<file path="src/rtl/sram_port_arbiter_pkg.sv">
// Shared definitions for the two-requester SRAM port arbiter:
// FSM state encoding and requester-select constants.
package sram_port_arbiter_pkg;

    typedef enum logic {
        INIT = 1'b0,
        RUN  = 1'b1
    } state_t;

    localparam logic SEL_A = 1'b0;
    localparam logic SEL_B = 1'b1;

endpackage : sram_port_arbiter_pkg

</file>
<file path="src/rtl/sram_rr_arbiter.sv">
// Two-way round-robin grant logic. Grants are combinational from the
// requests; the favoured pointer moves to the loser after every grant.
module sram_rr_arbiter
    import sram_port_arbiter_pkg::*;
(
    input  logic clock,
    input  logic reset,
    input  logic enable,
    input  logic requestA,
    input  logic requestB,
    output logic grantA,
    output logic grantB
);

    logic favoured;

    // NOTE: every output of an always_comb gets a default first, so no path can infer a latch.
    always_comb begin
        grantA = 1'b0;
        grantB = 1'b0;
        if (enable) begin
            if (requestA && (!requestB || favoured == SEL_A)) begin
                grantA = 1'b1;
            end else if (requestB) begin
                grantB = 1'b1;
            end
        end
    end

    // NOTE: sequential state uses non-blocking assignments so every flop samples pre-edge values.
    always_ff @(posedge clock) begin
        if (!reset) begin
            favoured <= SEL_A;
        end else if (grantA) begin
            favoured <= SEL_B;
        end else if (grantB) begin
            favoured <= SEL_A;
        end
    end

endmodule : sram_rr_arbiter

</file>
<file path="src/rtl/sram_port_arbiter.sv">
// Shares one synchronous SRAM port (1-cycle read latency) between A and B.
// Optional zero-fill sweep after reset: define SRAM_PORT_ARBITER_INIT_EN.
module sram_port_arbiter
    import sram_port_arbiter_pkg::*;
#(
    parameter int nrOfAddressBits = 12,
    parameter int nrOfDataBits    = 8
) (
    input  logic                       clock,
    input  logic                       reset,
    input  logic                       requestA,
    input  logic                       requestB,
    input  logic                       writeEnableA,
    input  logic                       writeEnableB,
    input  logic [nrOfAddressBits-1:0] addressA,
    input  logic [nrOfAddressBits-1:0] addressB,
    input  logic [nrOfDataBits-1:0]    dataInA,
    input  logic [nrOfDataBits-1:0]    dataInB,
    output logic                       grantA,
    output logic                       grantB,
    output logic                       readValidA,
    output logic                       readValidB,
    output logic [nrOfDataBits-1:0]    readDataA,
    output logic [nrOfDataBits-1:0]    readDataB,
    output logic                       busy,
    output logic                       sramWriteEnable,
    output logic [nrOfAddressBits-1:0] sramAddress,
    output logic [nrOfDataBits-1:0]    sramDataIn,
    input  logic [nrOfDataBits-1:0]    sramDataOut
);

    state_t                       state;
    logic                         run_enable;
    logic                         sweep_write;
    logic [nrOfAddressBits-1:0]   sweep_address;
    logic [nrOfAddressBits-1:0]   address_hold;
    logic [nrOfDataBits-1:0]      data_hold;
    logic                         pending_a;
    logic                         pending_b;
    logic [nrOfDataBits-1:0]      read_hold_a;
    logic [nrOfDataBits-1:0]      read_hold_b;

    // Gating with reset keeps every output at its reset value in the reset cycle.
    assign run_enable = reset && (state == RUN);
    assign busy       = (state == INIT);

    sram_rr_arbiter u_arbiter (
        .clock    (clock),
        .reset    (reset),
        .enable   (run_enable),
        .requestA (requestA),
        .requestB (requestB),
        .grantA   (grantA),
        .grantB   (grantB)
    );

`ifdef SRAM_PORT_ARBITER_INIT_EN
    localparam logic [nrOfAddressBits-1:0] COUNT_STEP = 1;

    logic [nrOfAddressBits-1:0] init_count;

    always_ff @(posedge clock) begin
        if (!reset) begin
            state      <= INIT;
            init_count <= '0;
        end else if (state == INIT) begin
            init_count <= init_count + COUNT_STEP;
            if (&init_count) begin
                state <= RUN;
            end
        end
    end

    assign sweep_write   = reset && (state == INIT);
    assign sweep_address = init_count;
`else
    always_ff @(posedge clock) begin
        if (!reset) begin
            state <= INIT;
        end else begin
            state <= RUN;
        end
    end

    assign sweep_write   = 1'b0;
    assign sweep_address = '0;
`endif

    always_comb begin
        sramWriteEnable = 1'b0;
        sramAddress     = address_hold;
        sramDataIn      = data_hold;
        if (!reset) begin
            sramAddress = '0;
            sramDataIn  = '0;
        end else if (sweep_write) begin
            sramWriteEnable = 1'b1;
            sramAddress     = sweep_address;
            sramDataIn      = '0;
        end else if (grantA) begin
            sramWriteEnable = writeEnableA;
            sramAddress     = addressA;
            sramDataIn      = dataInA;
        end else if (grantB) begin
            sramWriteEnable = writeEnableB;
            sramAddress     = addressB;
            sramDataIn      = dataInB;
        end
    end

    // Address/data registers follow the port so idle cycles repeat the last access.
    always_ff @(posedge clock) begin
        if (!reset) begin
            address_hold <= '0;
            data_hold    <= '0;
        end else begin
            address_hold <= sramAddress;
            data_hold    <= sramDataIn;
        end
    end

    always_ff @(posedge clock) begin
        if (!reset) begin
            pending_a   <= 1'b0;
            pending_b   <= 1'b0;
            read_hold_a <= '0;
            read_hold_b <= '0;
        end else begin
            pending_a   <= grantA && !writeEnableA;
            pending_b   <= grantB && !writeEnableB;
            read_hold_a <= readDataA;
            read_hold_b <= readDataB;
        end
    end

    // The SRAM presents read data in the cycle after the grant, alongside the pending flag.
    assign readValidA = reset && pending_a;
    assign readValidB = reset && pending_b;
    assign readDataA  = !reset ? '0 : (pending_a ? sramDataOut : read_hold_a);
    assign readDataB  = !reset ? '0 : (pending_b ? sramDataOut : read_hold_b);

endmodule : sram_port_arbiter
</file>
<file path="config.mk">
export PLATFORM = asap7
export DESIGN_NAME = sram_port_arbiter
export DESIGN_NICKNAME = d
export VERILOG_FILES = /design/src/rtl/sram_port_arbiter_pkg.sv /design/src/rtl/sram_rr_arbiter.sv /design/src/rtl/sram_port_arbiter.sv
export SDC_FILE = /design/constraint.sdc
export NUM_CORES = 1
export LEC_CHECK = 0
export ABC_CLOCK_PERIOD_IN_PS = 330
export BUFFER_PORTS_ARGS = -buffer_cell BUFx2_ASAP7_75t_R
export CORE_ASPECT_RATIO = 2
export CORE_UTILIZATION = 51
export CORNER = TC
export CTS_BUF_LIST = BUFx8_ASAP7_75t_R
export DETAILED_ROUTE_END_ITERATION = 16
export HOLD_SLACK_MARGIN = 6.0
export MAX_ROUTING_LAYER = M5
export PLACE_DENSITY = 0.93
export SETUP_SLACK_MARGIN = 30.0
export SLEW_MARGIN = 40
export SYNTH_ARGS = -nofsm -noshare
export SYNTH_HDL_FRONTEND = slang
export SYNTH_SLANG_ARGS = --single-unit
</file>
<file path="constraint.sdc">
# times in ps, capacitances in fF
create_clock -name clock -period 330 [get_ports clock]
set_input_delay 66 -clock clock [delete_from_list [all_inputs] [get_ports clock]]
set_output_delay 66 -clock clock [all_outputs]
set_load 10 [all_outputs]
</file>
# Word-level counts from Yosys, hierarchy flattened
# Cells that the tools add are included.
# W data, S select, Z words.
# totals
ff_bits	40
wordCells	42
inputBits	54
# op_classes
reduce_logical	11
bitwise_logic	2
mux	21
# op_table
cell	n
$mux W8	7
$mux W12	3
$mux W1	11
$logic_and A1 B1 Y1	6
$logic_not A1 Y1	3
$not A1 Y1	2
$reduce_bool A2 Y1	1
$logic_or A1 B1 Y1	1

# Logic depth before layout (Yosys ltp)
# Gate-level depths: netlist of run 1.
# logic_depth
ltp_word	8
mapped_depth	7
mapped_depth_nobuf	5

# Modules after synthesis
# A second synthesis of run 1 with hierarchy kept.
# unflattened
hier_cells	243
hier_area_um2	30.895
# modules_own_cells
mod	cells_per_inst	instances	area_each_um2	seq_area_each_um2
sram_port_arbiter	235	1	29.962	11.372
sram_rr_arbiter	8	1	0.933	0.292

# Worst setup path before layout of run 1
# No wires, ideal clock.
# synth_timing
kind	flip-flop to output port
start	register state
end	output sramAddress[10]
path_stages_with_launch	7
slack_ps	-38.3
required_ps	264.0
t_arrival_ps	302.3
cell_sequence	DFFHQNx1 -> INVx1 -> AND4x1 -> BUFx6f -> BUFx3 -> AO221x1 -> OA211x2
# synth_between
elab_chain_cells	5
word_cells_on_any_way	6
cone_classes	5 x mux; 1 x reduce/logical
# synth_lines
item	line_no	text
from (decl)	sram_port_arbiter.sv:32	state_t state;
from (signal assigned)	sram_port_arbiter.sv:79	state <= INIT;
from (signal assigned)	sram_port_arbiter.sv:81	state <= RUN;
$logic_and A1 B1 Y1	sram_port_arbiter.sv:44	assign run_enable = reset && (state == RUN);
$mux W1	sram_rr_arbiter.sv:21	if (enable) begin
net grantB	sram_port_arbiter.sv:20	output logic grantB,
$mux W12	sram_port_arbiter.sv:104	end else if (grantB) begin
$mux W12	sram_port_arbiter.sv:100	end else if (grantA) begin
$mux W12	sram_port_arbiter.sv:93	if (!reset) begin
to (decl)	sram_port_arbiter.sv:27	output logic [nrOfAddressBits-1:0] sramAddress,
# The timed path passes the listed nets, and every way through them passes these cells.

# Worst setup path in the final report of run 1
# layout_timing
start	register state
end	output sramAddress[1]
# layout_between
elab_chain_cells	5
word_cells_on_any_way	6
cone_classes	5 x mux; 1 x reduce/logical
# layout_lines
item	line_no
$logic_and A1 B1 Y1 *	sram_port_arbiter.sv:44
$mux W1	sram_rr_arbiter.sv:21
$mux W12	sram_port_arbiter.sv:104
$mux W12 *	sram_port_arbiter.sv:100
$mux W12 *	sram_port_arbiter.sv:93
# Every way passes the cells marked *; elsewhere a longest branch is shown, timed or not.

==> results of run 1 <==
==> worst paths after layout <==
| kind | from | endpoint | slack [ps] | cells after the start |
|---|---|---|---|---|
| worst max register to register | u_arbiter.favoured$_SDFFE_PN0P_ | data_hold[0]$_SDFF_PN0_ | 74 | 6 |
| worst min register to register | read_hold_a[5]$_SDFF_PN0_ | read_hold_a[5]$_SDFF_PN0_ | 66 | 2 |
| worst min-delay path | writeEnableA | pending_a$_SDFF_PN0_ | 30 | 2 |
| worst max-delay path | state$_DFF_P_ | sramAddress[1] | -57 | 8 |
==> repair_timing <==
action,4_1_cts,5_1_grt
resized for setup,101,21
pin swaps,4,5
setup buffers,8,1
setup endpoints to repair,40,40
hold buffers,0,0
gates cloned,5,1
==> per-layer routing <==
metal  vias up  GRT usage [%]  wire length [um]
M7           -              -                 0
M6           0              -                 0
M5           0           4.54                52
M4          65           3.50                69
M3         200           21.2               422
M2        1326           16.4               224
M1        1034              -                 -
==> cell families (layout without fill, tap and decap cells) <==
logic type,count (synthesis),count (layout),synth area share [%]
AOI/OAI and AO/OA,80,80,32.0
buffers and inverters,32,141,8.27
DFF,40,40,38.0
and+or+nand+nor,76,76,21.7
==> flip-flops by register name, indices dropped and copies added, names as in the netlist <==
| register | cells |
|---|---|
| pending_b | 1 |
| pending_a | 1 |
| state | 1 |
| read_hold_a | 8 |
| u_arbiter.favoured | 1 |
| data_hold | 8 |
| read_hold_b | 8 |
| address_hold | 12 |
==> stage by stage <==
stage | setup TNS (ps) | area (sq um) | hold slack [ps] | power [uW] | instances
finish | -1078 | 45.4 | 29.7 | 367 | 417
global route | -1231 | 45.4 | 29.3 | 376 | 417
CTS | -1042 | 44.5 | 28.9 | 366 | 415
detailed placement | -579 | 39.4 | 66.2 | 249 | 394
global placement | -528 | 39.4 | 65.6 | 247 | 394
floorplan | -237 | 30.8 | 57.2 | 225 | 228
==> worst max-delay path, stage by stage, from the launching register on <==
cell and delay (ps):
DFFHQNx2 65, INVx2 14, AND4x2 40, BUFx6f 24
BUFx12f 20, NOR2x2 9, AO221x1 34, OA211x2 39
BUFx6f 25
==> placed cells by master (no fill, tap or decap), drive strengths merged, types with 12 or more instances in the layout <==
| master | n |
|---|---|
| BUF | 129 |
| NAND2 | 19 |
| DFFHQN | 40 |
| AO221 | 19 |
| OAI21 | 15 |
| NOR2 | 20 |
| AND2 | 33 |
| INV | 12 |
| OA211 | 42 |
==> cell type report <==
type	instances	area, sq um	share of cell area, %
multi-input cells	156	16.9	37.1
repair buffers	124	13.0	28.6
clock buffers	5	0.875	1.93
well taps	80	2.33	5.14
flip-flops and latches	40	11.7	25.7
clock inverters	3	0.219	0.482
inverters	9	0.452	0.995
==> power by group through the flow <==
stage                     Combinational (uW)  Clock, uW  Sequential [uW]
after global routing                     108        112              156
after floorplan                         64.0          0              161
final                                    105        106              156
after detailed placement                88.0          0              161
after CTS                                103        107              156
after global placement                  86.9          0              161
==> out/metrics.yaml, run 1 <==
ios: 96
fp.coreArea_sq_um: 58.9
worstMarginPinSlew_ps: 54.4
violations: "setup timing"
rsz0062_at_grt: "true"
power_frac_clock_pct: 28.9
grt_pass1_vias: 2617
ys_seq_elements: 40
chipHeight_um: 13.0
wl_per_cell_um: 1.84
synth_nets: 282
slew_viol_final: 0
num-fill-cells: 270
grtUsageTotal_pct: 12.3
start_kind: "register"
crit_type: "register to primary output"
clock_sinks: 40
grt_pass1_wl_um: 1180
p_per_area_mw_per_mm2: 8090
cts-buffers-inserted: 5
vias_per_cell: 6.29
switching_share_pct: 29.8
finalHoldViolCount: 0
port-buffer-count: 95
drc: 0
status: "finished with violations"
fin_nets: 390
seq_power_share_pct: 42.5
vias: 2625
synth_area_sq_um: 30.7
die_w_um: 7.49
clockRootBuffer: "BUFx8"
power.internal_uw: 258
synth_flop_cell: "DFFHQNx1"
fin_crit_sh_pct: 117
ys_top_cells_by_count: "OA211x2 (42), DFFHQNx1 (40), AND2x2 (33), NOR2x1 (20)"
overflow: 0
peakVddDrop_v: 0.00498
slew_headroom_pct: 83.0
yosys.area.top_type_share_pct: 38.0
synth_top_area_cell: "DFFHQNx1"
cts_buffer_depth: 2
dpl_worst_slack_ps: -34.0
cts.clk_slew.worst_paths_ps: 16
crit_arrival_ps: 321
p_switching_uw: 109
crit_fanout: 5
hpwl_um: 519
totalWireLength_um: 768
yosysMostFrequentCell: "OA211x2"
htreeDepth: 2
clk_latency_ps: 48
area_delta_synth_final_pct: 48.0
first_pass_iters: 5
post-route-min-period_ps: 387
p_leak_uw: 0.0521
yosys_warnings: 1
avgSynthCellArea_sq_um: 0.135
antennaDiodeCount: 0
cp.required_ps: 264
initial_core_util_pct: 52.1
fin_util_pct: 77.1
fmax_ghz: 2.59
drt_iter0_markers: 73
grt_max_degree: 53
combinationalPowerShare_pct: 28.6
ys_types: 18
end_kind: "primary output"
setup_violations: 21
cts_tree: "done"
die-area_sq_um: 97.1
ant_nets: 0
drive_above_1_share_pct: 65.6
fp-row-count: 40
setup_slack_ps: -56.8
seq_area_frac_synth_pct: 38.0
ys_top_cells_by_area: "DFFHQNx1 (38%), OA211x2 (16%), AND2x2 (9.4%)"
postSynthCellCount: 228
synthArstFlopShare_pct: 0
finClkSkew_ps: 2.26
hp-class: "input pin to register"
gp_congestion: 0.568
maxCapViolCount: 0
Power figures use the tool's default switching activity.
==> inputs of run 2 (changes only) <==
- CORE_UTILIZATION: 51 -> 45
- PLACE_DENSITY: 0.93 -> 0.85
==> out/metrics.yaml, run 2 (synthesized netlist as in run 1, its figures left out) <==
status: "finished with violations"
violations: "setup timing"
setup_tns_ps: -927
setup_slack_ps: -48.9
p_leak_uw: 0.0499
drt-m2-wl_um: 221
antennaDiodeCount: 0
chipHeight_um: 13.7
initial_core_util_pct: 46.8
grt_max_degree: 44
die_w_um: 7.84
m3WireLength_um: 390
multiInputGateArea_sq_um: 17.0
crit_type: "register to primary output"
first_pass_iters: 4
cts-buffers-inserted: 5
dpl_cell_area_sq_um: 39.3
grt_pass1_wl_um: 1130
grt_pass1_vias: 2540
p_per_area_mw_per_mm2: 8420
slew_headroom_pct: 77.4
r2r_setup_slack_ps: 85
wl_per_cell_um: 1.78
totalWireLength_um: 736
rsz0062_at_grt: "true"
seqCellArea_sq_um: 11.7
num-fill-cells: 332
setup_violations: 22
area_delta_synth_final_pct: 45.5
min-delay-start: "writeEnableA"
slew_viol_final: 0
highest_layer: "M5"
final_cell_mix: "BUFx2 (60), OA211x2 (42), DFFHQNx1 (39)"
ios: 96
vias: 2555
worstReg2RegStart: "u_arbiter.favoured$_SDFFE_PN0P_"
crit_path_start: "u_arbiter.favoured$_SDFFE_PN0P_"
finalHoldViolCount: 0
end_kind: "primary output"
htreeDepth: 2
cts_tree: "done"
crit_fanout: 10
m4WireLength_um: 68
regMostFlops: "address_hold"
maxCapViolCount: 0
start_kind: "register"
hold_buffers: 0
die-area_sq_um: 107
clock_sinks: 40
design_area_sq_um: 44.6
cts.clk_slew.worst_paths_ps: 15
fp-row-count: 42
fin_nets: 384
hpwl_um: 503
cts_buffer_depth: 2
crit_arrival_ps: 313
fp.coreArea_sq_um: 65.5
post-route-min-period_ps: 379
drc: 0
gp_congestion: 0.590
worstMarginPinSlew_ps: 72.3
clk_latency_ps: 48
stdcell_count: 414
grtUsageTotal_pct: 11.1
largest_reg_flops: 12
cp.required_ps: 264
fmax_ghz: 2.64
r2r-end: "address_hold[11]$_SDFF_PN0_"
drive_above_1_share_pct: 65.8
vias_per_cell: 6.17
ant_nets: 0
placed_cells: 396
drt_iter0_markers: 65
overflow: 0
mostFrequentLayoutCell: "BUFx2"
clockRootBuffer: "BUFx8"
peakVddDrop_v: 0.00667
fin_util_pct: 68.1
hp-class: "input pin to register"
reg2regPathDepth: 5
fin_crit_sh_pct: 115
port-buffer-count: 95
finClkSkew_ps: 2.18
cp-endpoint: "sramAddress[4]"
[run 2: area by class of cell]
cell class / count / area share, %
Multi-Input combinational cell: 156 / 38.2
Timing Repair Buffer: 118 / 26.5
Sequential cell: 40 / 26.2
Tap cell: 84 / 5.49
Clock buffer: 7 / 2.74
Inverter: 9 / 0.980
[run 2: metal layers]
| layer | up-vias | track usage (%) |
|---|---|---|
| M7 | - | - |
| M6 | 0 | - |
| M5 | 0 | 4.73 |
| M4 | 54 | 3.31 |
| M3 | 167 | 18.3 |
| M2 | 1313 | 14.9 |
| M1 | 1021 | - |
[run 2: how the worst min path moves through the flow]
stage	to	slack [ps]	cells after the start
after floorplan	state$_DFF_P_	57	0
after global placement	read_hold_a[4]$_SDFF_PN0_	66	2
after detailed placement	read_hold_a[5]$_SDFF_PN0_	66	2
after CTS	pending_a$_SDFF_PN0_	30	2
after global routing	pending_a$_SDFF_PN0_	30	2
final	pending_a$_SDFF_PN0_	32	2
[run 2: stage by stage]
| stage | hold slack, ps | setup WS [ps] | total power, uW |
|---|---|---|---|
| 6_report | 31.8 | -48.9 | 376 |
| 5_1_grt | 30.2 | -56.0 | 385 |
| 4_1_cts | 30.5 | -47.1 | 376 |
| 3_5_place_dp | 66.1 | -32.6 | 248 |
| 3_3_place_gp | 65.8 | -31.2 | 247 |
| 2_1_floorplan | 57.2 | -15.2 | 225 |
[run 2: what timing repair did]
item	in CTS	in global routing
setup endpoints to repair	41	41
setup buffers	4	2
cloned	4	1
resized for setup	87	29
pin swaps	0	0
[run 2: power breakdown]
| group | total, uW | switching (uW) | internal, uW |
|---|---|---|---|
| clock network | 118 | 46.4 | 71.8 |
| registers | 156 | 3.04 | 153 |
| logic | 102 | 54.4 | 47.1 |
| total | 376 | 104 | 272 |
[run 2: worst max-delay path, stage by stage, from the launching register on]
cell	delay, ps
DFFHQNx1	57
NAND2x1	19
AND4x2	48
BUFx6f	30
NOR2x1	13
AO221x1	33
OA211x2	39
BUFx6f	24
